This design was run with a modified .lib file in place of the original IHP SG13G2 PDK's. Gate delays, capacitances and power were changed (see the excerpt below), so these are not the results of the original IHP SG13G2. The PDK's .lef, .gds and wire RC files are unchanged.

### config.mk
export PLATFORM = ihp-sg13g2
export DESIGN_NAME = sl_receiver
export DESIGN_NICKNAME = d
export VERILOG_FILES = /design/src/rtl/sl_receiver.sv
export SDC_FILE = /design/constraint.sdc
export NUM_CORES = 1
export LEC_CHECK = 0
export ABC_AREA = 1
export BUFFER_PORTS_ARGS = -buffer_cell sg13g2_buf_2
export CORE_ASPECT_RATIO = 0.5
export CORE_MARGIN = 35
export CORE_UTILIZATION = 49
export CTS_BUF_LIST = sg13g2_buf_8
export CTS_CLUSTER_SIZE = 8
export DETAILED_ROUTE_END_ITERATION = 6
export GPL_ROUTABILITY_DRIVEN = 0
export LIB_FILES = /design/modified/sg13g2_stdcell_typ_1p20V_25C.lib
export PLACE_DENSITY = 0.69
export SYNTH_ARGS = -nofsm -noshare
export SYNTH_HDL_FRONTEND = slang
export SYNTH_SLANG_ARGS = --single-unit
### constraint.sdc
create_clock -name clk -period 7.7 [get_ports clk]
set_input_delay 0.77 -clock clk [delete_from_list [all_inputs] [get_ports clk]]
set_output_delay 0.77 -clock clk [all_outputs]
set_load 0.03 [all_outputs]
### src/rtl/sl_receiver.sv
// Receive side of the two-wire SL serial link: decodes return-to-idle pulses on
// SL0/SL1 into parity-checked words and exposes data/config/status registers.
module sl_receiver #(
  parameter int unsigned SYNC_STAGES = 2
) (
  input  logic        clk,
  input  logic        rst_n,
  input  logic        SL0,
  input  logic        SL1,
  input  logic [31:0] d_in,
  input  logic        addr,
  input  logic        wr_en,
  output logic [31:0] d_out,
  output logic        irq
);

  localparam int unsigned DATA_W  = 32;
  localparam int unsigned CFG_W   = 16;
  localparam int unsigned CNT_W   = 6;
  localparam int unsigned TMR_W   = 8;
  localparam int unsigned ST_W    = 5;
  localparam logic [CFG_W-1:0] CFG_RST = 16'h0210;

  typedef enum logic [2:0] {S_IDLE, S_BIT, S_GAP, S_STOP, S_HUNT} state_e;

  state_e                   state_q, state_d;
  logic [SYNC_STAGES-1:0]   sync0_q, sync0_d, sync1_q, sync1_d;
  logic [1:0]               pair_q, pair_d;
  logic [DATA_W:0]          data_q, data_d;
  logic [CNT_W-1:0]         cnt_q, cnt_d;
  logic [TMR_W-1:0]         tmr_q, tmr_d;
  logic [DATA_W-1:0]        rx_q, rx_d;
  logic [CFG_W-1:0]         cfg_q, cfg_d;
  logic [ST_W-1:0]          st_q, st_d;
  logic                     irq_q, irq_d;

  logic [1:0]       pair;
  logic             changed, is_pulse, bit_val, timeout;
  logic [5:0]       bq, wr_len;
  logic [2:0]       fq, fq_eff;
  logic [TMR_W-1:0] t_val, four_t;
  logic [DATA_W:0]  mask_full;
  logic [DATA_W-1:0] masked;
  logic             set_fe, set_pe, set_rm, set_ic, cfg_wr, len_ok;
  logic [ST_W-1:0]  st_set, st_clr;
  logic             unused_d_in;

  assign unused_d_in = ^d_in[31:16];

  // Line synchronizers; stage 0 samples the asynchronous pins
  always_comb begin
    sync0_d = {sync0_q[SYNC_STAGES-2:0], SL0};
    sync1_d = {sync1_q[SYNC_STAGES-2:0], SL1};
  end

  assign pair     = {sync1_q[SYNC_STAGES-1], sync0_q[SYNC_STAGES-1]};
  assign changed  = (pair != pair_q);
  assign is_pulse = (pair == 2'b10) || (pair == 2'b01);
  assign bit_val  = (pair == 2'b01);

  assign bq     = cfg_q[6:1];
  assign fq     = cfg_q[10:8];
  assign fq_eff = (fq > 3'd4) ? 3'd0 : fq;
  assign t_val  = TMR_W'(2) << fq_eff;
  assign four_t = t_val << 2;

  assign timeout   = !changed && (tmr_q >= four_t - TMR_W'(1));
  assign mask_full = (33'(1) << bq) - 33'(1);
  assign masked    = data_q[DATA_W-1:0] & mask_full[DATA_W-1:0];

  // Cycles since the synchronized pair last changed; parked at 0 in IDLE
  always_comb begin
    pair_d = pair;
    tmr_d  = tmr_q;
    if (state_q == S_IDLE || changed) begin
      tmr_d = '0;
    end else if (tmr_q != {TMR_W{1'b1}}) begin
      tmr_d = tmr_q + TMR_W'(1);
    end
  end

  // Symbol decoder FSM
  always_comb begin
    state_d = state_q;
    data_d  = data_q;
    cnt_d   = cnt_q;
    rx_d    = rx_q;
    set_fe  = 1'b0;
    set_pe  = 1'b0;
    set_rm  = 1'b0;
    case (state_q)
      S_IDLE: begin
        if (cfg_q[0]) begin
          if (is_pulse) begin
            data_d  = 33'(bit_val);
            cnt_d   = CNT_W'(1);
            state_d = S_BIT;
          end else if (pair == 2'b00) begin
            state_d = S_HUNT;
          end
        end
      end
      S_BIT: begin
        if (timeout || pair == 2'b00 || (is_pulse && changed)) begin
          set_fe  = 1'b1;
          state_d = S_HUNT;
        end else if (pair == 2'b11) begin
          state_d = S_GAP;
        end
      end
      S_GAP: begin
        if (timeout) begin
          set_fe  = 1'b1;
          state_d = S_HUNT;
        end else if (is_pulse) begin
          if (cnt_q > CNT_W'(DATA_W)) begin
            set_fe  = 1'b1;
            state_d = S_HUNT;
          end else begin
            data_d[cnt_q] = bit_val;
            cnt_d         = cnt_q + CNT_W'(1);
            state_d       = S_BIT;
          end
        end else if (pair == 2'b00) begin
          state_d = S_STOP;
        end
      end
      S_STOP: begin
        if (timeout || is_pulse) begin
          set_fe  = 1'b1;
          state_d = S_HUNT;
        end else if (pair == 2'b11) begin
          state_d = S_IDLE;
          if (7'(cnt_q) != 7'(bq) + 7'd1) begin
            set_fe = 1'b1;
          end else if (!(^masked ^ data_q[bq])) begin
            set_pe = 1'b1;
          end else begin
            rx_d   = masked;
            set_rm = 1'b1;
          end
        end
      end
      S_HUNT: begin
        if (pair == 2'b11 && !changed && tmr_q >= t_val - TMR_W'(1)) begin
          state_d = S_IDLE;
        end
      end
      default: state_d = S_IDLE;
    endcase
  end

  // Config write, sticky status with write-zero-to-clear, interrupt
  always_comb begin
    cfg_wr = wr_en && addr;
    wr_len = d_in[6:1];
    len_ok = (wr_len >= 6'd8) && (wr_len <= 6'd32) && !d_in[1];
    cfg_d  = cfg_q;
    set_ic = 1'b0;
    if (cfg_wr) begin
      if (len_ok && state_q == S_IDLE) begin
        cfg_d = d_in[15:0];
      end else begin
        set_ic = 1'b1;
      end
    end
    st_set = {set_rm && st_q[0], set_fe, set_ic, set_pe, set_rm};
    st_clr = cfg_wr ? ~d_in[12:8] : '0;
    st_d   = (st_q & ~st_clr) | st_set;
    irq_d  = cfg_q[7] && (|st_q);
  end

  always_ff @(posedge clk or negedge rst_n) begin
    if (!rst_n) begin
      state_q <= S_IDLE;
      sync0_q <= '1;
      sync1_q <= '1;
      pair_q  <= 2'b11;
      data_q  <= '0;
      cnt_q   <= '0;
      tmr_q   <= '0;
      rx_q    <= '0;
      cfg_q   <= CFG_RST;
      st_q    <= '0;
      irq_q   <= 1'b0;
    end else begin
      state_q <= state_d;
      sync0_q <= sync0_d;
      sync1_q <= sync1_d;
      pair_q  <= pair_d;
      data_q  <= data_d;
      cnt_q   <= cnt_d;
      tmr_q   <= tmr_d;
      rx_q    <= rx_d;
      cfg_q   <= cfg_d;
      st_q    <= st_d;
      irq_q   <= irq_d;
    end
  end

  assign d_out = addr ? {3'b000, st_q, 7'b0000000, (state_q != S_IDLE), cfg_q} : rx_q;
  assign irq   = irq_q;

endmodule

### ihp-sg13g2_excerpts/config.mk
# Excerpt of ihp-sg13g2/config.mk
# A value set with ?= is a default, which the design's own settings replace.
export DONT_USE_CELLS += \
sg13g2_lgcp_1 \
sg13g2_sighold \
sg13g2_slgcp_1 \
sg13g2_dfrbp_2
export IO_PLACER_V ?= Metal2
export IO_PLACER_H ?= Metal3
export MIN_ROUTING_LAYER    ?= Metal2
export MAX_ROUTING_LAYER    ?= Metal5
### ihp-sg13g2_excerpts/tech.lef
# Excerpt of ihp-sg13g2/lef/sg13g2_tech.lef
LAYER Metal2
  TYPE ROUTING ;
  DIRECTION VERTICAL ;
  PITCH 0.48 ;
  WIDTH 0.20 ;
END Metal2
LAYER Metal3
  TYPE ROUTING ;
  DIRECTION HORIZONTAL ;
  PITCH 0.42 ;
  WIDTH 0.20 ;
END Metal3
LAYER Metal4
  TYPE ROUTING ;
  DIRECTION VERTICAL ;
  PITCH 0.48 ;
  WIDTH 0.20 ;
END Metal4
LAYER Metal5
  TYPE ROUTING ;
  DIRECTION HORIZONTAL ;
  PITCH 0.42 ;
  WIDTH 0.20 ;
END Metal5
# Excerpt of ihp-sg13g2/lef/sg13g2_stdcell.lef
SITE CoreSite
  CLASS CORE ;
  SIZE 0.48 BY 3.78 ;
END CoreSite
### ihp-sg13g2_excerpts/setRC.tcl
# Excerpt of ihp-sg13g2/setRC.tcl
# Resistance in kohm and capacitance in pF, per um of wire. Final timing uses extracted values instead.
set_layer_rc -layer Metal2 -resistance 2.53519E-03 -capacitance 1.69121E-04
set_layer_rc -layer Metal3 -resistance 1.54329E-03 -capacitance 1.82832E-04
set_layer_rc -layer Metal4 -resistance 6.31424E-04 -capacitance 1.66454E-04
set_layer_rc -layer Metal5 -resistance 6.84051E-04 -capacitance 8.57431E-05
set_wire_rc -signal -resistance 2.07259E-03 -capacitance 1.73072E-04
set_wire_rc -clock -resistance 2.48603E-03 -capacitance 1.44812E-04
### ihp-sg13g2_excerpts/modified/cells.lib
/* modified .lib (not the original values) */
/* An excerpt, not the whole library; the values are the modified ones that the flow read. It holds,
   for a selection of cell families, the type with the most instances after synthesis (run 1). It
   also covers part of the worst setup path after layout (run 1). Delay tables are given for some
   arcs of that path, cut to the rows and columns near its slews and loads. Further tables are
   examples, with their first few index points only. Everything else is left out. */
/* /design/modified/sg13g2_stdcell_typ_1p20V_25C.lib (modified) */
library (sg13g2_stdcell_typ_1p20V_25C) {
  delay_model : table_lookup;
  capacitive_load_unit (1,pf);
  leakage_power_unit : "1pW";
  time_unit : "1ns";
  voltage_unit : "1V";
  input_threshold_pct_fall : 50;
  input_threshold_pct_rise : 50;
  nom_voltage : 1.2;
  output_threshold_pct_fall : 50;
  output_threshold_pct_rise : 50;
  slew_lower_threshold_pct_fall : 20;
  slew_lower_threshold_pct_rise : 20;
  slew_upper_threshold_pct_fall : 80;
  slew_upper_threshold_pct_rise : 80;
  power_lut_template (POWER_7x7ds1) {
    variable_1 : input_transition_time;
    variable_2 : total_output_net_capacitance;
  }
  lu_table_template (TIMING_DELAY_7x7ds1) {
    variable_1 : input_net_transition;
    variable_2 : total_output_net_capacitance;
  }
  power_lut_template (passive_POWER_7x1ds1) {
    variable_1 : input_transition_time;
  }
  cell (sg13g2_a21oi_1) {
    area : 9.072;
    cell_leakage_power : 76.6996;
    pin (Y) {
      direction : "output";
      function : "!((A1*A2)+B1)";
      timing () {
        related_pin : "A1";
        timing_sense : negative_unate;
        timing_type : combinational;
        cell_rise (TIMING_DELAY_7x7ds1) {
          index_1 ("0.0186, 0.0966");
          index_2 ("0.001, 0.0234");
          values ( \
            "0.0806855, 0.307369", \
            "0.124954, 0.363199" \
          );
        }
      }
    }
    pin (A1) {
      direction : "input";
      capacitance : 0.00259197;
      rise_capacitance : 0.00256789;
      fall_capacitance : 0.00261605;
    }
    pin (A2) {
      direction : "input";
      capacitance : 0.00262256;
      rise_capacitance : 0.00266241;
      fall_capacitance : 0.00258272;
    }
    pin (B1) {
      direction : "input";
      capacitance : 0.00247533;
      rise_capacitance : 0.00253597;
      fall_capacitance : 0.0024147;
    }
  }
  cell (sg13g2_and3_1) {
    area : 12.7008;
    cell_leakage_power : 64.5313;
    pin (X) {
      direction : "output";
      function : "(A*B*C)";
      timing () {
        related_pin : "A";
        timing_sense : positive_unate;
        timing_type : combinational;
        cell_rise (TIMING_DELAY_7x7ds1) {
          index_1 ("0.0186, 0.0966");
          index_2 ("0.001, 0.0234, 0.039");
          values ( \
            "0.150134, 0.276398, 0.349817", \
            "0.203239, 0.330356, 0.404255" \
          );
        }
      }
    }
    pin (A) {
      direction : "input";
      capacitance : 0.00271322;
      rise_capacitance : 0.0027056;
      fall_capacitance : 0.00272083;
    }
    pin (B) {
      direction : "input";
      capacitance : 0.00269042;
      rise_capacitance : 0.00273549;
      fall_capacitance : 0.00264535;
    }
    pin (C) {
      direction : "input";
      capacitance : 0.00269905;
      rise_capacitance : 0.00275697;
      fall_capacitance : 0.00264113;
    }
  }
  cell (sg13g2_buf_1) {
    area : 7.2576;
    cell_leakage_power : 70.6029;
    pin (X) {
      direction : "output";
      function : "A";
      timing () {
        related_pin : "A";
        timing_sense : positive_unate;
        timing_type : combinational;
        cell_fall (TIMING_DELAY_7x7ds1) {
          index_1 ("0.0186, 0.0966, 0.174");
          index_2 ("0.001, 0.0234, 0.039");
          values ( \
            "0.105397, 0.215782, 0.285548", \
            "0.170963, 0.284272, 0.35417", \
            "0.210842, 0.326928, 0.397044" \
          );
        }
      }
    }
    pin (A) {
      direction : "input";
      capacitance : 0.00258026;
      rise_capacitance : 0.00261371;
      fall_capacitance : 0.00254682;
    }
  }
  cell (sg13g2_dfrbpq_1) {
    area : 48.9888;
    cell_leakage_power : 382.887;
    pin (Q) {
      direction : "output";
      function : "IQ";
      timing () {
        related_pin : "CLK";
        timing_sense : non_unate;
        timing_type : rising_edge;
        cell_fall (TIMING_DELAY_7x7ds1) {
          index_1 ("0.0186, 0.0966, 0.174");
          index_2 ("0.0234, 0.039");
          values ( \
            "0.296948, 0.346098", \
            "0.350531, 0.399876", \
            "0.386392, 0.435683" \
          );
        }
      }
    }
    pin (CLK) {
      direction : "input";
      capacitance : 0.00318513;
      rise_capacitance : 0.00341475;
      fall_capacitance : 0.00291724;
      internal_power () {
        rise_power (passive_POWER_7x1ds1) {
          index_1 ("0.0186, 0.0966");
          values ( \
            "0.0125934, 0.012153" \
          );
        }
      }
    }
    pin (D) {
      direction : "input";
      capacitance : 0.00163256;
      rise_capacitance : 0.00162096;
      fall_capacitance : 0.00164418;
    }
    pin (RESET_B) {
      direction : "input";
      capacitance : 0.00584966;
      rise_capacitance : 0.00586108;
      fall_capacitance : 0.00584014;
    }
    ff (IQ,IQN) {
      clear : "RESET_B'";
      clocked_on : "CLK";
      next_state : "D";
    }
  }
  cell (sg13g2_inv_1) {
    area : 5.4432;
    cell_leakage_power : 40.322;
    pin (Y) {
      direction : "output";
      function : "!(A)";
      timing () {
        related_pin : "A";
        timing_sense : negative_unate;
        timing_type : combinational;
        cell_fall (TIMING_DELAY_7x7ds1) {
          index_1 ("0.0966, 0.174");
          index_2 ("0.001, 0.0234, 0.039");
          values ( \
            "0.0539705, 0.160276, 0.211456", \
            "0.0685532, 0.206577, 0.266794" \
          );
        }
      }
    }
    pin (A) {
      direction : "input";
      capacitance : 0.00295347;
      rise_capacitance : 0.00300678;
      fall_capacitance : 0.00290018;
    }
  }
  cell (sg13g2_mux2_1) {
    area : 18.144;
    cell_leakage_power : 147.803;
    pin (X) {
      direction : "output";
      function : "(!S*A0)+(S*A1)";
      timing () {
        related_pin : "A0";
        timing_sense : positive_unate;
        timing_type : combinational;
        cell_rise (TIMING_DELAY_7x7ds1) {
          index_1 ("0.0186, 0.0966, 0.174");
          index_2 ("0.001, 0.0234, 0.039");
          values ( \
            "0.0832059, 0.157582, 0.204333", \
            "0.120608, 0.195335, 0.242187", \
            "0.14606, 0.221728, 0.26873" \
          );
        }
      }
    }
    pin (A0) {
      direction : "input";
      capacitance : 0.00350349;
      rise_capacitance : 0.00355699;
      fall_capacitance : 0.00344998;
    }
    pin (A1) {
      direction : "input";
      capacitance : 0.00363461;
      rise_capacitance : 0.00368789;
      fall_capacitance : 0.00358132;
    }
    pin (S) {
      direction : "input";
      capacitance : 0.00636339;
      rise_capacitance : 0.0064217;
      fall_capacitance : 0.00630508;
    }
  }
  cell (sg13g2_nand2_1) {
    area : 7.2576;
    cell_leakage_power : 42.2477;
    pin (Y) {
      direction : "output";
      function : "!(A*B)";
      timing () {
        related_pin : "A";
        timing_sense : negative_unate;
        timing_type : combinational;
        cell_rise (TIMING_DELAY_7x7ds1) {
          index_1 ("0.0186, 0.0966, 0.174");
          index_2 ("0.001, 0.0234");
          values ( \
            "0.031578, 0.120736", \
            "0.0607508, 0.180023", \
            "0.0753092, 0.226998" \
          );
        }
      }
      timing () {
        related_pin : "B";
        timing_sense : negative_unate;
        timing_type : combinational;
        cell_fall (TIMING_DELAY_7x7ds1) {
          index_1 ("0.0186, 0.0966");
          index_2 ("0.001, 0.0234");
          values ( \
            "0.0487347, 0.178163", \
            "0.0829752, 0.229433" \
          );
        }
      }
      internal_power () {
        related_pin : "B";
        rise_power (POWER_7x7ds1) {
          index_1 ("0.0186, 0.0966, 0.174");
          index_2 ("0.001, 0.0234, 0.039");
          values ( \
            "0.00168797, 0.00181564, 0.00179428", \
            "0.00155596, 0.00169785, 0.00170234", \
            "0.00165664, 0.00164448, 0.00167659" \
          );
        }
      }
    }
    pin (A) {
      direction : "input";
      capacitance : 0.0031168;
      rise_capacitance : 0.00316185;
      fall_capacitance : 0.00307176;
    }
    pin (B) {
      direction : "input";
      capacitance : 0.00321637;
      rise_capacitance : 0.00334371;
      fall_capacitance : 0.00308902;
    }
  }
  cell (sg13g2_nand2_2) {
    area : 10.8864;
    pin (Y) {
      direction : "output";
      function : "!(A*B)";
      timing () {
        related_pin : "B";
        timing_sense : negative_unate;
        timing_type : combinational;
        cell_fall (TIMING_DELAY_7x7ds1) {
          index_1 ("0.0186, 0.0966, 0.174");
          index_2 ("0.001, 0.0468");
          values ( \
            "0.0466203, 0.185127", \
            "0.0797241, 0.236513", \
            "0.0983096, 0.280367" \
          );
        }
      }
    }
    pin (A) {
      direction : "input";
      capacitance : 0.00603895;
      rise_capacitance : 0.00613896;
      fall_capacitance : 0.00593895;
    }
    pin (B) {
      direction : "input";
      capacitance : 0.00617018;
      rise_capacitance : 0.00642849;
      fall_capacitance : 0.00591187;
    }
  }
  cell (sg13g2_nor2_1) {
    area : 7.2576;
    cell_leakage_power : 43.9495;
    pin (Y) {
      direction : "output";
      function : "!(A+B)";
    }
    pin (A) {
      direction : "input";
      capacitance : 0.00261498;
      rise_capacitance : 0.00259047;
      fall_capacitance : 0.00263949;
    }
    pin (B) {
      direction : "input";
      capacitance : 0.00251039;
      rise_capacitance : 0.00257378;
      fall_capacitance : 0.00244699;
    }
  }
  cell (sg13g2_nor2_2) {
    area : 10.8864;
    pin (Y) {
      direction : "output";
      function : "!(A+B)";
      timing () {
        related_pin : "A";
        timing_sense : negative_unate;
        timing_type : combinational;
        cell_rise (TIMING_DELAY_7x7ds1) {
          index_1 ("0.174, 0.3294");
          index_2 ("0.001, 0.0234, 0.039, 0.0648");
          values ( \
            "0.141722, 0.305387, 0.398193, 0.543731", \
            "0.168418, 0.377118, 0.48386, 0.642234" \
          );
        }
      }
    }
    pin (A) {
      direction : "input";
      capacitance : 0.00499086;
      rise_capacitance : 0.00495154;
      fall_capacitance : 0.00503017;
    }
    pin (B) {
      direction : "input";
      capacitance : 0.00481972;
      rise_capacitance : 0.00494596;
      fall_capacitance : 0.00469346;
    }
  }
  cell (sg13g2_o21ai_1) {
    area : 9.072;
    cell_leakage_power : 93.7136;
    pin (Y) {
      direction : "output";
      function : "!((A1+A2)*B1)";
      timing () {
        related_pin : "A1";
        timing_sense : negative_unate;
        timing_type : combinational;
        cell_rise (TIMING_DELAY_7x7ds1) {
          index_1 ("0.0186, 0.0966, 0.174");
          index_2 ("0.001, 0.0234, 0.039");
          values ( \
            "0.107615, 0.360039, 0.532884", \
            "0.153511, 0.412212, 0.585512", \
            "0.183353, 0.456862, 0.630796" \
          );
        }
      }
      internal_power () {
        related_pin : "B1";
        rise_power (POWER_7x7ds1) {
          index_1 ("0.0186, 0.0966, 0.174");
          index_2 ("0.001, 0.0234, 0.039");
          values ( \
            "0.0012083, 0.00157471, 0.00156927", \
            "0.00109887, 0.00140631, 0.00143412", \
            "0.00120466, 0.00130311, 0.00140039" \
          );
        }
      }
    }
    pin (A1) {
      direction : "input";
      capacitance : 0.00421444;
      rise_capacitance : 0.00433023;
      fall_capacitance : 0.00409865;
    }
    pin (A2) {
      direction : "input";
      capacitance : 0.00417575;
      rise_capacitance : 0.00440942;
      fall_capacitance : 0.00394207;
    }
    pin (B1) {
      direction : "input";
      capacitance : 0.00401204;
      rise_capacitance : 0.00412453;
      fall_capacitance : 0.00389955;
    }
  }
  cell (sg13g2_or2_1) {
    area : 9.072;
    cell_leakage_power : 88.4691;
    pin (X) {
      direction : "output";
      function : "(A+B)";
      timing () {
        related_pin : "A";
        timing_sense : positive_unate;
        timing_type : combinational;
        cell_rise (TIMING_DELAY_7x7ds1) {
          index_1 ("0.0186, 0.0966");
          index_2 ("0.001, 0.0234, 0.039");
          values ( \
            "0.064258, 0.139469, 0.188982", \
            "0.106625, 0.182432, 0.232006" \
          );
        }
      }
    }
    pin (A) {
      direction : "input";
      capacitance : 0.0025675;
      rise_capacitance : 0.00255767;
      fall_capacitance : 0.00257732;
    }
    pin (B) {
      direction : "input";
      capacitance : 0.002389;
      rise_capacitance : 0.00244292;
      fall_capacitance : 0.00233508;
    }
  }
  cell (sg13g2_xnor2_1) {
    area : 14.5152;
    cell_leakage_power : 153.866;
    pin (Y) {
      direction : "output";
      function : "!(A^B)";
      timing () {
        related_pin : "A";
        timing_sense : non_unate;
        timing_type : combinational;
        cell_rise (TIMING_DELAY_7x7ds1) {
          index_1 ("0.0186, 0.0966");
          index_2 ("0.001, 0.0234, 0.039");
          values ( \
            "0.103353, 0.354188, 0.525059", \
            "0.155682, 0.415308, 0.58687" \
          );
        }
      }
    }
    pin (A) {
      direction : "input";
      capacitance : 0.00680237;
      rise_capacitance : 0.00684253;
      fall_capacitance : 0.00676221;
    }
    pin (B) {
      direction : "input";
      capacitance : 0.00615686;
      rise_capacitance : 0.00618263;
      fall_capacitance : 0.00613108;
    }
  }
}
The following results are with the modified .lib, not the original.
Word level (Yosys, flattened, before mapping) --
Index checks and enable logic that the tools add are counted.
Word-level totals: register bits after elaboration 110, bits of input ports 38, output and inout port bits 33, word-level logic and storage cells 140
Operators by class: add/sub/neg operators 6, $lt $le $gt $ge 9, equal/unequal tests 20, shifts and indexed selects 2, mux-type cells 55, bitwise logic cells 8, reductions and logical operators 29
Operators with widths (number):
- $mux 33 | 5
- $pmux 33 s2 | 1
- $mux 3 | 13
- $bwmux 33 | 1
- $and 32x32->32 | 1
- $mux 32 | 1
- $reduce_xor 32->1 | 1
- $shl 1x6->32 const A | 1
- $sub 32x2->32 const B | 1
- $mux 6 | 5
- $mux 1 | 21
- $ge 8x8->1 | 2
- $mux 8 | 2
- $sub 8x1->8 const B | 2
- $pmux 3 s5 | 1
- $lt 6x7->1 const B | 2
- $ne 2x2->1 const B | 6
- $pmux 6 s2 | 1
- $reduce_and 6->1 | 2
- $logic_and 1x1->1 | 11
- $not 5->5 | 2
- $ne 3x3->1 const B | 3
- $add 8x1->8 const B | 1
- $ne 8x8->1 const B | 1
- 33 further kinds | 42

Logic depth before layout (Yosys ltp) --
Gate-level depths: netlist (run 1).
word-level depth 12, gate-level depth with buffers 25

Worst setup path before layout (run 1) --
Ideal clock, no wire load.
path kind register -> register, from reg cfg_q[5], to reg rx_q[0], setup time 175 ps, arrival 2888 ps, required time 7525 ps, setup slack 4637 ps, cell stages (with the launch flop) 23, path buffers 4, clock period less this slack 3063 ps, cell sequence dfrbpq_1 -> buf_8 -> nor2_2 -> buf_8 -> nand3_1 -> nand2_2 -> inv_2 -> nand2_1 -> nand2_1 -> nand2_1 -> nand2_2 -> nand2_1 -> nand3_1 -> nand2_2 -> nand2_1 -> nand2_1 -> nand2_2 -> nand2_2 -> buf_8 -> nand2_2 -> buf_8 -> nand2_2 -> nand2_2
On the way: cells in the longest elaborated chain, start to end 6, elaborated cells between the ends (all ways) 11, classes of those cells add/sub (2); eq/ne (1); shift (1); mux (2); bitwise (3); reduce/logical (2)
RTL lines:
- from (decl) | RTL line 33 | logic [CFG_W-1:0] cfg_q, cfg_d;
- from (signal assigned) | RTL line 195 | cfg_q <= cfg_d;
- $shl 1x6->32 | RTL line 68 | assign mask_full = (33'(1) << bq) - 33'(1);
- $sub 32x2->32 | RTL line 68
- $and 32x32->32 | RTL line 69 | assign masked = data_q[DATA_W-1:0] & mask_full[DATA_W-1:0];
- $reduce_xor 32->1 | RTL line 136 | end else if (!(^masked ^ data_q[bq])) begin
- $xor 1x1->1 | RTL line 136
- $reduce_and 5->1 (no source line)
- to (signal assigned) | RTL line 194 | rx_q <= rx_d;
- to (decl) | RTL line 32 | logic [DATA_W-1:0] rx_q, rx_d;
Parallel ways exist; a longest one is shown, timed or not. The select of a mux whose other input is x is not followed. A chain may end at the register's enable or synchronous reset.

Worst setup path after layout (run 1) --
from reg cfg_q[3], to reg rx_q[8]
Same word-level chain as after synthesis.

The excerpt's cells in the synthesized netlist (run 1) --
Cells by type:
- nand2_1 | number 359, area of all instances 2605.5 µm²
- dfrbpq_1 | number 110, area of all instances 5388.8 µm²
- inv_1 | number 110, area of all instances 598.8 µm²
- nand2_2 | number 83, area of all instances 903.6 µm²
- o21ai_1 | number 70, area of all instances 635.0 µm²
- nor2_1 | number 63, area of all instances 457.2 µm²
- mux2_1 | number 23, area of all instances 417.3 µm²
- a21oi_1 | number 20, area of all instances 181.4 µm²
- buf_1 | number 18, area of all instances 130.6 µm²
- or2_1 | number 10, area of all instances 90.7 µm²
- nor2_2 | number 6, area of all instances 65.3 µm²
- xnor2_1 | number 4, area of all instances 58.1 µm²
- and3_1 | number 2, area of all instances 25.4 µm²
- other types (16) | number 201, area of all instances 2097.4 µm²
- total | number 1079, area of all instances 13655.2 µm²

Slew, load and delay along the final worst setup path (run 1) --
Loads are pin plus wire capacitance. Wire resistance can move a delay away from a plain table lookup.
Start of the path: path kind register -> register, clock arrival at the launching flip-flop 0.5411 ns
Arcs:
- dfrbpq_1 | timing arc CLK->Q, transitions rise->fall, wire delay to the input 0.0000 ns, input slew 0.0762 ns, fanout 6, load 0.0309 pF, arc delay 0.3598 ns, output arrival 0.9010 ns
- buf_1 | timing arc A->X, transitions fall->fall, wire delay to the input 0.0008 ns, input slew 0.1424 ns, fanout 5, load 0.0322 pF, arc delay 0.3490 ns, output arrival 1.2507 ns
- nor2_2 | timing arc A->Y, transitions fall->rise, wire delay to the input 0.0005 ns, input slew 0.2123 ns, fanout 6, load 0.0333 pF, arc delay 0.3838 ns, output arrival 1.6350 ns
- buf_1 | timing arc A->X, transitions rise->rise, wire delay to the input 0.0001 ns, input slew 0.3180 ns, fanout 6, load 0.0283 pF, arc delay 0.4280 ns, output arrival 2.0631 ns
- nand3_1 | timing arc A->Y, transitions rise->fall, wire delay to the input 0.0002 ns, input slew 0.2457 ns, fanout 1, load 0.0040 pF, arc delay 0.1677 ns, output arrival 2.2310 ns
- nand2_1 | timing arc A->Y, transitions fall->rise, wire delay to the input 0.0000 ns, input slew 0.1325 ns, fanout 3, load 0.0155 pF, arc delay 0.1540 ns, output arrival 2.3851 ns
- inv_1 | timing arc A->Y, transitions rise->fall, wire delay to the input 0.0003 ns, input slew 0.1275 ns, fanout 3, load 0.0145 pF, arc delay 0.1312 ns, output arrival 2.5166 ns
- nand2_1 | timing arc A->Y, transitions fall->rise, wire delay to the input 0.0001 ns, input slew 0.0988 ns, fanout 1, load 0.0065 pF, arc delay 0.0908 ns, output arrival 2.6075 ns
- nand2_1 | timing arc B->Y, transitions rise->fall, wire delay to the input 0.0001 ns, input slew 0.0792 ns, fanout 1, load 0.0039 pF, arc delay 0.0935 ns, output arrival 2.7011 ns
- nand2_1 | timing arc B->Y, transitions fall->rise, wire delay to the input 0.0000 ns, input slew 0.0595 ns, fanout 1, load 0.0069 pF, arc delay 0.0824 ns, output arrival 2.7836 ns
- nand2_2 | timing arc A->Y, transitions rise->fall, wire delay to the input 0.0001 ns, input slew 0.0656 ns, fanout 2, load 0.0106 pF, arc delay 0.0889 ns, output arrival 2.8725 ns
- nand2_1 | timing arc A->Y, transitions fall->rise, wire delay to the input 0.0001 ns, input slew 0.0688 ns, fanout 3, load 0.0160 pF, arc delay 0.1230 ns, output arrival 2.9956 ns
- nand2_2 | timing arc B->Y, transitions rise->fall, wire delay to the input 0.0001 ns, input slew 0.1150 ns, fanout 2, load 0.0073 pF, arc delay 0.1065 ns, output arrival 3.1022 ns
- nand2_1 | timing arc A->Y, transitions fall->rise, wire delay to the input 0.0000 ns, input slew 0.0597 ns, fanout 1, load 0.0075 pF, arc delay 0.0772 ns, output arrival 3.1795 ns
- nand2_2 | timing arc A->Y, transitions rise->fall, wire delay to the input 0.0000 ns, input slew 0.0677 ns, fanout 2, load 0.0115 pF, arc delay 0.0931 ns, output arrival 3.2726 ns
- nand2_1 | timing arc A->Y, transitions fall->rise, wire delay to the input 0.0002 ns, input slew 0.0728 ns, fanout 1, load 0.0062 pF, arc delay 0.0773 ns, output arrival 3.3501 ns
- nand2_1 | timing arc B->Y, transitions rise->fall, wire delay to the input 0.0001 ns, input slew 0.0760 ns, fanout 1, load 0.0062 pF, arc delay 0.1072 ns, output arrival 3.4574 ns
- nand2_2 | timing arc A->Y, transitions fall->rise, wire delay to the input 0.0000 ns, input slew 0.0747 ns, fanout 1, load 0.0069 pF, arc delay 0.0620 ns, output arrival 3.5194 ns
- nand2_2 | timing arc B->Y, transitions rise->fall, wire delay to the input 0.0000 ns, input slew 0.0526 ns, fanout 8, load 0.0428 pF, arc delay 0.1940 ns, output arrival 3.7134 ns
- nand2_2 | timing arc A->Y, transitions fall->rise, wire delay to the input 0.0008 ns, input slew 0.1934 ns, fanout 5, load 0.0290 pF, arc delay 0.1705 ns, output arrival 3.8847 ns
- buf_1 | timing arc A->X, transitions rise->rise, wire delay to the input 0.0001 ns, input slew 0.1407 ns, fanout 8, load 0.0592 pF, arc delay 0.5222 ns, output arrival 4.4071 ns
- buf_1 | timing arc A->X, transitions rise->rise, wire delay to the input 0.0004 ns, input slew 0.4908 ns, fanout 8, load 0.0588 pF, arc delay 0.6491 ns, output arrival 5.0565 ns
- nand2_2 | timing arc A->Y, transitions rise->fall, wire delay to the input 0.0011 ns, input slew 0.4891 ns, fanout 1, load 0.0092 pF, arc delay 0.1768 ns, output arrival 5.2344 ns
- nand2_2 | timing arc A->Y, transitions fall->rise, wire delay to the input 0.0001 ns, input slew 0.1404 ns, fanout 1, load 0.0019 pF, arc delay 0.0639 ns, output arrival 5.2985 ns
End of the path: arrival 5.2985 ns, required time 8.0846 ns, setup slack 2.7861 ns

The following results are with the modified .lib, not the original.
==> summary.md, run 1 <==
| Metric | Value |
|---|---|
| Status | complete, but fails checks |
| Violated checks | fanout limit |
| Critical Path Fanout Max | 8 |
| Crit path depth | 23 |
| Final wirelength | 27,890 um |
| Core box area | 0.02673 mm^2 |
| Top cells by area, synth | dfrbpq_1, nand2_1, nand3_1 |
| Wirelength per Cell | 23.96 um |
| CTS root buf | buf_8 |
| Worst r2r path cells | 23 |
| Final Core Density | 0.5369 |
| Cells after Synth | 1,079 |
| Clock Skews | 0.01774 ns |
| Metal3 Wirelength | 13,860 um |
| Fmax | 0.2035 GHz |
| Die Ht | 188.0 um |
| Via/cell ratio | 5.863 |
| Most frequent cells in the layout | nand2_1, inv_1, dfrbpq_1 |
| Kind of critical path | reg2reg |
| Post-Syn Nets | 1,117 |
| Post CTS Setup Buffer Count | 0 |
| Post-synth top area share | 0.3946 |
| Ant diodes | 0 |
| Clock Sinks | 110 |
| Pre-CTS WS | 2.857 ns |
| Hold path depth | 0 |
| H-Tree Depth | 4 |
| Commonest non-fill, non-tap cell in the layout | nand2_1 |
| Final period utilization | 0.6382 |
| CP Data Arrival Time | 5.30 ns |
| Die Wd | 306.1 um |
| Die area | 0.05756 mm^2 |
| PnR worst setup slack | 2.786 ns |
| Critical Path End Type | register |
| Area delta synth->final | 5.089% |
| Area after DPL | 0.01394 mm^2 |
| FP Rows | 30 |
| Non-Filler Instances | 1,164 |
| Final hold viol count | 0 |
| Endpoints failing setup | 0 |
| Hold_buf cts | 0 |
| Seq/Total Area, Yosys | 0.3946 |
| DPL Wire Length | 22,820 um |
| Yosys reg bits | 110 |
| Post-synthesis cell type count | 29 |
| CP max stage delay | 0.65 ns |
| Cts repair resizes | 0 |
| Leading area contributor after synthesis | dfrbpq_1 |
| DRT Pass-1 Iters | 5 |
| Fin nets | 1,202 |
| Number of cells after detailed placement | 1,145 |
| Congestion Overflow GR | 0 |
| Post-Syn Area | 0.01366 mm^2 |
| Wire length on Metal2 | 13,180 um |
| Tot GR Track Use | 0.06245 |
| Largest net degree at the start of global routing | 17 |
| First-pass GRT wire length | 43,080 um |
| Cell Pwr Density | 117.2 mW/mm^2 |
| Initial Util | 0.5109 |
| RSZ-0062 raised after global routing | no |
| Setup tns final | 0 ns |
| DRC | 0 |
| CTS tree | built |
| Crit path buf inv count | 5 |
| Routed wl Metal4 | 807 um |
| Final Cell Area | 0.01435 mm^2 |
| Tightest Hold Check Type | reg2reg |
| Cell Chain, Critical Path | buf_1 -> nor2_2 -> buf_1 -> nand3_1 -> nand2_1 -> inv_1 -> nand2_1 -> nand2_1 -> nand2_1 -> nand2_2 -> nand2_1 -> nand2_2 -> nand2_1 -> nand2_2 -> nand2_1 -> nand2_1 -> nand2_2 -> nand2_2 -> nand2_2 -> buf_1 -> buf_1 -> nand2_2 -> nand2_2 |
| Worst-case clock buffer depth | 2 |
| Total power | 1.682 mW |
| Layout cell share with drive strength beyond 1 | 0.1512 |
| Worst-margin pin slew | 0.7661 ns |
| DRT iter0 DRCs | 256 |
| Final hold slack | 0.2932 ns |
| Final min period | 4.914 ns |
| Tapcell Cnt | 0 |
| Synth Area per Inst | 12.66 um^2 |
| I/O pins | 71 |
| Clock buffer count from CTS | 17 |
| Critical path's top delay family | simple AND/OR/NAND/NOR gates |
| Max-capacitance violation count | 0 |
| Skew-Pair Late Insertion Delay | 0.56 ns |
| Worst setup SP type | register |
| Slew Viols, Final | 0 |
| Worst-path clk slew | 0.08 ns |
| DRT antenna net count | 0 |
| Antenna violations before repair | 0 |
| Maximum vdd drop | 5.071 mV |
| Critical Path RT | 8.08 ns |
| Crit-path slowest cell | buf_1 |
| Max-fanout violation count | 1 |
| Number of global-route vias before repair | 6,760 |
| Synth Warn # | 1 |
| Lkg Pwr | 544.8 nW |
| Fillers | 1,605 |
| Port bufs | 54 |
| Headroom to the max-slew limit | 0.6945 |
| Via count | 6,825 |
==> worst register-to-register path, stage delays in order, from the launching register on <==
cell	delay, ns
dfrbpq_1	0.36
buf_1	0.35
nor2_2	0.38
buf_1	0.43
nand3_1	0.17
nand2_1	0.15
inv_1	0.13
nand2_1	0.09
nand2_1	0.09
nand2_1	0.08
nand2_2	0.09
nand2_1	0.12
nand2_2	0.11
nand2_1	0.08
nand2_2	0.09
nand2_1	0.08
nand2_1	0.11
nand2_2	0.06
nand2_2	0.19
nand2_2	0.17
buf_1	0.52
buf_1	0.65
nand2_2	0.18
nand2_2	0.06
==> final timing paths <==
kind | startpoint | endpoint | slack, ns
worst max-delay path | cfg_q[3] | rx_q[8] | 2.79
worst min-delay path | sync1_q[0] | sync1_q[1] | 0.29
worst max register to register | cfg_q[3] | rx_q[8] | 2.79
worst min register to register | sync1_q[0] | sync1_q[1] | 0.29
max in group asynchronous | rst_n | cfg_q[7] | 4.92
min in group asynchronous | rst_n | cnt_q[3] | 0.63
==> state kept, by name, summed over array words and instances, names as in the netlist <==
signal and flops:
pair_q 2, tmr_q 8, sync1_q 2, rx_q 32
irq 1, st_q 5, state_q 3, cnt_q 6
sync0_q 2, data_q 33, cfg_q 16
==> metal layers <==
metal	track usage	up-vias	share of wire
Metal5	0	-	0.0017
Metal3	0.1153	133	0.50
Metal4	0	10	0.029
Metal1	-	3618	-
Metal2	0.1361	3064	0.47
==> synthesized netlist by cell type (all sizes together) <==
library cell / count
mux2: 23
inv: 123
and3: 2
nor3: 5
nor2b: 10
dfrbpq: 110
a221oi: 1
nand4: 7
nand3b: 2
xnor2: 4
nand2b: 22
o21ai: 70
nand2: 442
nand3: 101
a21o: 2
buf: 50
xor2: 1
or2: 10
nor2: 69
nor4: 4
a21oi: 21
==> power by group <==
group | internal [mW] | total [mW] | switching [mW]
Sequential | 0.958 | 1.00 | 0.0472
Clock | 0.108 | 0.265 | 0.156
Combinational | 0.111 | 0.412 | 0.301
==> kinds of logic (layout without fill, tap and decap cells) <==
| kind of cell | after synthesis | in the layout | synth area share |
|---|---|---|---|
| AND/OR/NAND/NOR | 674 | 674 | 0.4061 |
| flip-flops | 110 | 110 | 0.3946 |
| AO/OA/AOI/OAI | 94 | 94 | 0.06378 |
| XOR/XNOR | 5 | 5 | 0.005315 |
| buffers and inverters | 173 | 258 | 0.09965 |
| multiplexers | 23 | 23 | 0.03056 |
==> area by class of cell <==
cell class	count	area (um^2)	share of cell area
clock buffer	17	401.0	0.02794
clock inverter	2	10.89	0.0007586
multi-input combinational	796	6906	0.4812
timing repair buffer	116	943.5	0.06575
sequential	110	5389	0.3755
inverter	123	700.4	0.04881
Note: power is estimated with default switching activity, not from simulation.
==> inputs of run 2 (changes only) <==
--- a/config.mk
+++ b/config.mk
@@ -15,7 +15,7 @@
 export DETAILED_ROUTE_END_ITERATION = 6
 export GPL_ROUTABILITY_DRIVEN = 0
 export LIB_FILES = /design/modified/sg13g2_stdcell_typ_1p20V_25C.lib
-export PLACE_DENSITY = 0.69
+export PLACE_DENSITY = 0.71
 export SYNTH_ARGS = -nofsm -noshare
 export SYNTH_HDL_FRONTEND = slang
 export SYNTH_SLANG_ARGS = --single-unit
==> constraint.sdc (replaced) <==
create_clock -name clk -period 4.2 [get_ports clk]
set_input_delay 0.42 -clock clk [delete_from_list [all_inputs] [get_ports clk]]
set_output_delay 0.42 -clock clk [all_outputs]
set_load 0.03 [all_outputs]
The following results are with the modified .lib, not the original.
==> run 2 against run 1 <==
Compared with the run above:
- the run still ends with fanout limit unresolved
- sequential share of layout area fell by 0.68 points
- final area rose by 1.8%
- via count grew 1.2%
- combinational power grew 93%
- maximum frequency is 28% higher
- clock-buffer cell count unchanged
- first-iteration DRC count rose by 48%
- core utilization is 0.98 points higher
- largest power group unchanged
==> summary.md, run 2 (synthesis gave the netlist of run 1 again) <==
| Metric | Value |
|---|---|
| Pre-CTS WS | 0.1844 ns |
| Slew Viols, Final | 0 |
| Via/cell ratio | 5.812 |
| Final min period | 3.840 ns |
| Critical Path Fanout Max | 8 |
| Final period utilization | 0.9142 |
| Most frequent cells in the layout | nand2_1, inv_1, dfrbpq_1 |
| Critical Path End Type | register |
| Core box area | 0.02673 mm^2 |
| Tapcell Cnt | 0 |
| Via count | 6,910 |
| Hold_buf cts | 0 |
| DPL Wire Length | 23,460 um |
| Congestion Overflow GR | 0 |
| Tot GR Track Use | 0.06371 |
| Worst-case clock buffer depth | 2 |
| Sw Ratio | 0.2997 |
| Worst-margin pin slew | 0.8205 ns |
| Die area | 0.05756 mm^2 |
| Ant diodes | 0 |
| Largest register by flop count | data_q |
| DRT iter0 DRCs | 380 |
| Die Ht | 188.0 um |
| Fmax | 0.2604 GHz |
| NetSw | 0.9334 mW |
| Max-fanout violation count | 1 |
| CTS root buf | buf_8 |
| Area delta synth->final | 7.016% |
| Initial Util | 0.5109 |
| Port bufs | 54 |
| Max reg flops | 33 |
| PnR worst setup slack | 0.3603 ns |
| Headroom to the max-slew limit | 0.6728 |
| Clock Skews | 0.01581 ns |
| Critical Path RT | 4.58 ns |
| Number of global-route vias before repair | 6,903 |
| Worst setup SP type | register |
| DRT Pass-1 Iters | 4 |
| Lkg Pwr | 537.1 nW |
| First-pass GRT wire length | 44,170 um |
| I/O pins | 71 |
| CP Data Arrival Time | 4.22 ns |
| CTS tree | built |
| Clock Sinks | 110 |
| Seq pwr share | 0.590 |
| Kind of critical path | reg2reg |
| Layout cell share with drive strength beyond 1 | 0.1615 |
| Int Power | 2.181 mW |
| Largest net degree at the start of global routing | 17 |
| Die Wd | 306.1 um |
| Violated checks | fanout limit |
| Final wirelength | 28,360 um |
| Setup tns final | 0 ns |
| Largest registers | data_q x33, rx_q x32, cfg_q x16 |
| Worst-path clk slew | 0.08 ns |
| Fin nets | 1,227 |
| FP Rows | 30 |
| Skew-Pair Late Insertion Delay | 0.56 ns |
| Wirelength per Cell | 23.85 um |
| Endpoints failing setup | 0 |
| Clock buffer count from CTS | 17 |
| Final hold viol count | 0 |
| Max-capacitance violation count | 0 |
| DRC | 0 |
| Cell Pwr Density | 213.1 mW/mm^2 |
| Total power | 3.115 mW |
| Antenna violations before repair | 0 |
| Status | complete, but fails checks |
| Combinational share of power | 0.255 |
| Commonest non-fill, non-tap cell in the layout | nand2_1 |
| Clock power share | 0.155 |
| Tightest Hold Check Type | in2reg |
| DRT antenna net count | 0 |
| H-Tree Depth | 4 |
| Maximum vdd drop | 5.332 mV |
[run 2: repair_timing]
item	CTS	global route
resized for setup	0	11
setup buffers	0	3
endpoints found under the setup margin	0	50
[run 2: critical path, stage by stage, from the launching register on]
cell      delay [ns]
dfrbpq_1        0.41
nor2_2          0.38
buf_2           0.44
nand2_2         0.12
nand2b_1        0.18
nand2_1         0.08
inv_1           0.07
nand2_1         0.06
nand2_1         0.11
nand2_1         0.10
nand2_2         0.11
inv_1           0.08
nand3_1         0.16
nand2_2         0.10
nand2_1         0.08
nand2_1         0.09
nand2_2         0.08
nand2_2         0.13
buf_1           0.26
buf_4           0.31
nand3_1         0.20
nand2_2         0.10
[run 2: worst paths after layout]
path / slack [ns] / from / to / cells past startpoint
max: 0.36 / cfg_q[5] / rx_q[28] / 21
min: 0.05 / SL0 / sync0_q[0] / 2
max reg2reg: 0.36 / cfg_q[5] / rx_q[28] / 21
min reg2reg: 0.30 / sync0_q[0] / sync0_q[1] / 0
max in group asynchronous: 2.57 / rst_n / data_q[29] / 3
min in group asynchronous: 0.85 / rst_n / data_q[13] / 2
[run 2: per-layer routing]
metal	up-vias	GRT usage	wire [um]
Metal1	3667	-	-
Metal5	-	0	36
Metal4	4	0	831
Metal2	3088	0.1435	13890
Metal3	151	0.1139	13590
[run 2: cell type report]
| type | count | area [um^2] |
|---|---|---|
| Clock buffer | 17 | 401.0 |
| Clock inverter | 2 | 10.89 |
| Fill cell | 1595 | 12110 |
| Inverter | 123 | 700.4 |
| Multi-Input combinational cell | 796 | 6927 |
| Sequential cell | 110 | 5389 |
| Timing Repair Buffer | 141 | 1185 |
[run 2: power groups by stage]
stage | registers [mW] | logic (mW) | clock network (mW)
after floorplan | 1.84 | 0.620 | 0
final | 1.84 | 0.794 | 0.482
after global routing | 1.85 | 0.883 | 0.527
after CTS | 1.84 | 0.769 | 0.492
after global placement | 1.88 | 0.749 | 0
after detailed placement | 1.88 | 0.764 | 0
[run 2: per-stage QoR]
stage | hold WS (ns) | area [um^2] | utilization | instances
finish | 0.05292 | 14610 | 0.5468 | 1189
global route | 0.0002999 | 14610 | 0.5468 | 1189
CTS | 0.02215 | 14540 | 0.5439 | 1186
detailed placement | 0.2657 | 14120 | 0.5284 | 1167
global placement | 0.2658 | 14120 | 0.5284 | 1167
floorplan | 0.2648 | 13660 | - | 1079
==> inputs of run 3 (changes only) <==
--- a/config.mk
+++ b/config.mk
@@ -9,13 +9,14 @@
 export BUFFER_PORTS_ARGS = -buffer_cell sg13g2_buf_2
 export CORE_ASPECT_RATIO = 0.5
 export CORE_MARGIN = 35
-export CORE_UTILIZATION = 49
+export CORE_UTILIZATION = 56
 export CTS_BUF_LIST = sg13g2_buf_8
 export CTS_CLUSTER_SIZE = 8
 export DETAILED_ROUTE_END_ITERATION = 6
 export GPL_ROUTABILITY_DRIVEN = 0
 export LIB_FILES = /design/modified/sg13g2_stdcell_typ_1p20V_25C.lib
-export PLACE_DENSITY = 0.71
+export PLACE_DENSITY = 0.8
+export SETUP_SLACK_MARGIN = 0.4
 export SYNTH_ARGS = -nofsm -noshare
 export SYNTH_HDL_FRONTEND = slang
 export SYNTH_SLANG_ARGS = --single-unit
The following results are with the modified .lib, not the original.
==> run 3 against run 2 <==
Compared with the run above:
- the flow still finishes with violations (fanout limit)
- clock skew fell by 0.0057 ns
- critical path depth fell by 1
- worst hold slack improved by 0.013 ns
- die area fell by 8.8%
- register-to-register slack improved by 0.29 ns
- via count rose by 4.7%
- clock-buffer cell count did not move
- sequential power barely moved
- largest cell class unchanged
==> summary.md, run 3 (synthesis gave the netlist of run 1 again) <==
| Metric | Value |
|---|---|
| DRT Pass-1 Iters | 5 |
| Initial Util | 0.5856 |
| Lkg Pwr | 394.9 nW |
| Tot GR Track Use | 0.06977 |
| Worst-path clk slew | 0.08 ns |
| Metal4 global-route usage | 0.001987 |
| Final hold viol count | 0 |
| Die area | 0.05247 mm^2 |
| Clock Sinks | 110 |
| Clock buffer count from CTS | 17 |
| Sequential cell area | 0.005400 mm^2 |
| Die Wd | 290.8 um |
| Grt Metal2 use | 0.1651 |
| Ant diodes | 0 |
| Endpoints failing setup | 0 |
| Tapcell Cnt | 0 |
| Final hold slack | 0.06589 ns |
| Kind of critical path | reg2reg |
| Critical Path End Type | register |
| DPL Wire Length | 23,470 um |
| Status | complete, but fails checks |
| Fin nets | 1,237 |
| Tightest Hold Check Type | in2reg |
| Largest register by flop count | data_q |
| Worst setup SP type | register |
| Antenna violations before repair | 0 |
| Worst-case clock buffer depth | 2 |
| Critical Path Fanout Max | 8 |
| CP max stage delay | 0.37 ns |
| H-Tree Depth | 4 |
| Fmax | 0.2813 GHz |
| Multi-input combinational cell area | 0.006942 mm^2 |
| Clock Skews | 0.01008 ns |
| Max reg flops | 33 |
| Port bufs | 54 |
| Congestion Overflow GR | 0 |
| Violated checks | fanout limit |
| Final period utilization | 0.8463 |
| Total power | 3.181 mW |
| CTS root buf | buf_8 |
| Worst-margin pin slew | 0.8214 ns |
| Critical path's top delay family | simple AND/OR/NAND/NOR gates |
| Layout cell share with drive strength beyond 1 | 0.1802 |
| Cell Pwr Density | 213.3 mW/mm^2 |
| Final Core Density | 0.6395 |
| Commonest non-fill, non-tap cell in the layout | nand2_1 |
| DRC | 0 |
| FP Rows | 28 |
| Critical Path RT | 4.59 ns |
| Skew-Pair Late Insertion Delay | 0.55 ns |
| Crit-path slowest cell | buf_2 |
| Setup tns final | 0 ns |
| Max-capacitance violation count | 0 |
| RSZ-0062 raised after global routing | no |
| Core box area | 0.02332 mm^2 |
| Fillers | 1,252 |
| First-pass GRT wire length | 43,950 um |
| Via count | 7,238 |
| Wirelength per Cell | 24.20 um |
| Final wirelength | 29,020 um |
| Final min period | 3.555 ns |
| Critical Path Most Common Cell | nand2_2 |
| Metal3 GRT Util | 0.1166 |
| Slew Viols, Final | 0 |
| I/O pins | 71 |
| Die Ht | 180.4 um |
| CP Data Arrival Time | 3.94 ns |
| Crit path buf inv count | 4 |
| Global routing's busiest layer | Metal2 |
| Cell Chain, Critical Path | nor2_2 -> buf_2 -> o21ai_1 -> nand2_1 -> inv_1 -> nand2b_1 -> nand2_1 -> nand2_1 -> nand2_2 -> inv_1 -> nand3_1 -> nand2_2 -> nand2_1 -> nand2_1 -> nand2_2 -> nand2_2 -> nand2_2 -> buf_8 -> nand2_2 -> nand2_2 |
| Number of global-route vias before repair | 6,800 |
| Area delta synth->final | 9.208% |
| Max-fanout violation count | 1 |
| Largest registers | data_q x33, rx_q x32, cfg_q x16 |
| Maximum vdd drop | 4.795 mV |
| CTS tree | built |
| Largest net degree at the start of global routing | 17 |
| Most frequent cells in the layout | nand2_1, inv_1, dfrbpq_1 |
| DRT iter0 DRCs | 360 |
| Via/cell ratio | 6.037 |
| Headroom to the max-slew limit | 0.6724 |
| DRT antenna net count | 0 |
[run 3: cell count changes in the layout (fill, tap and decap cells not counted)]
| cell | before | now |
|---|---|---|
| nor2_2 | 6 | 8 |
| inv_4 | 2 | 4 |
| nor2_1 | 63 | 61 |
| dlygate4sd3_1 | 0 | 1 |
| nand2_2 | 83 | 85 |
| buf_1 | 71 | 68 |
| dfrbpq_2 | 0 | 6 |
| inv_1 | 112 | 110 |
| buf_8 | 19 | 30 |
| nand2_1 | 359 | 357 |
| dfrbpq_1 | 110 | 104 |
| buf_2 | 67 | 68 |
[run 3: timing repair]
item / 4_1_cts / 5_1_grt
resized for setup: 10 / 45
endpoints found under the setup margin: 44 / 58
hold buffers: 0 / 1
setup buffers: 0 / 20
pin swaps: 0 / 8
endpoints found under the hold margin: 0 / 1
[run 3: report_power, final]
| group | internal [mW] | switching (mW) |
|---|---|---|
| clock network | 0.199 | 0.274 |
| logic | 0.261 | 0.592 |
| registers | 1.76 | 0.0915 |
| total | 2.22 | 0.958 |
[run 3: final cells by class]
cell class                      instances  area share
Timing Repair Buffer                  151     0.09709
Sequential cell                       110      0.3621
Inverter                              123     0.04769
Clock inverter                          2   0.0007300
Clock buffer                           17     0.02689
Multi-Input combinational cell        796      0.4655
[run 3: stage by stage]
step                      cells  area [um^2]  setup WS (ns)
after floorplan            1079        13660          1.137
after global placement     1159        14080         0.4112
after detailed placement   1159        14080         0.2468
after CTS                  1178        14520         0.3985
after global routing       1199        14910         0.2847
final                      1199        14910         0.6454
[run 3: path summary, 6_finish.rpt]
| check | from | endpoint | slack, ns | depth (start not counted) |
|---|---|---|---|---|
| worst min register to register | sync1_q[0] | sync1_q[1] | 0.30 | 0 |
| worst max register to register | cfg_q[5] | rx_q[23] | 0.65 | 20 |
| max in group asynchronous | rst_n | data_q[25] | 2.35 | 4 |
| worst max-delay path | cfg_q[5] | rx_q[23] | 0.65 | 20 |
| worst min-delay path | SL1 | sync1_q[0] | 0.07 | 2 |
| min in group asynchronous | rst_n | rx_q[22] | 0.39 | 1 |
[run 3: layer usage]
| layer | part of all wire | vias up | routed length, um |
|---|---|---|---|
| Metal3 | 0.45 | 284 | 13030 |
| Metal5 | 0.00052 | - | 15 |
| Metal2 | 0.50 | 3257 | 14480 |
| Metal1 | - | 3694 | - |
| Metal4 | 0.052 | 3 | 1495 |
[run 3: worst register-to-register path, stage delays in order, from the launching register on]
cell,delay (ns)
dfrbpq_2,0.36
nor2_2,0.28
buf_2,0.37
o21ai_1,0.15
nand2_1,0.14
inv_1,0.12
nand2b_1,0.08
nand2_1,0.10
nand2_1,0.10
nand2_2,0.11
inv_1,0.09
nand3_1,0.16
nand2_2,0.11
nand2_1,0.09
nand2_1,0.09
nand2_2,0.08
nand2_2,0.16
nand2_2,0.33
buf_8,0.34
nand2_2,0.08
nand2_2,0.07
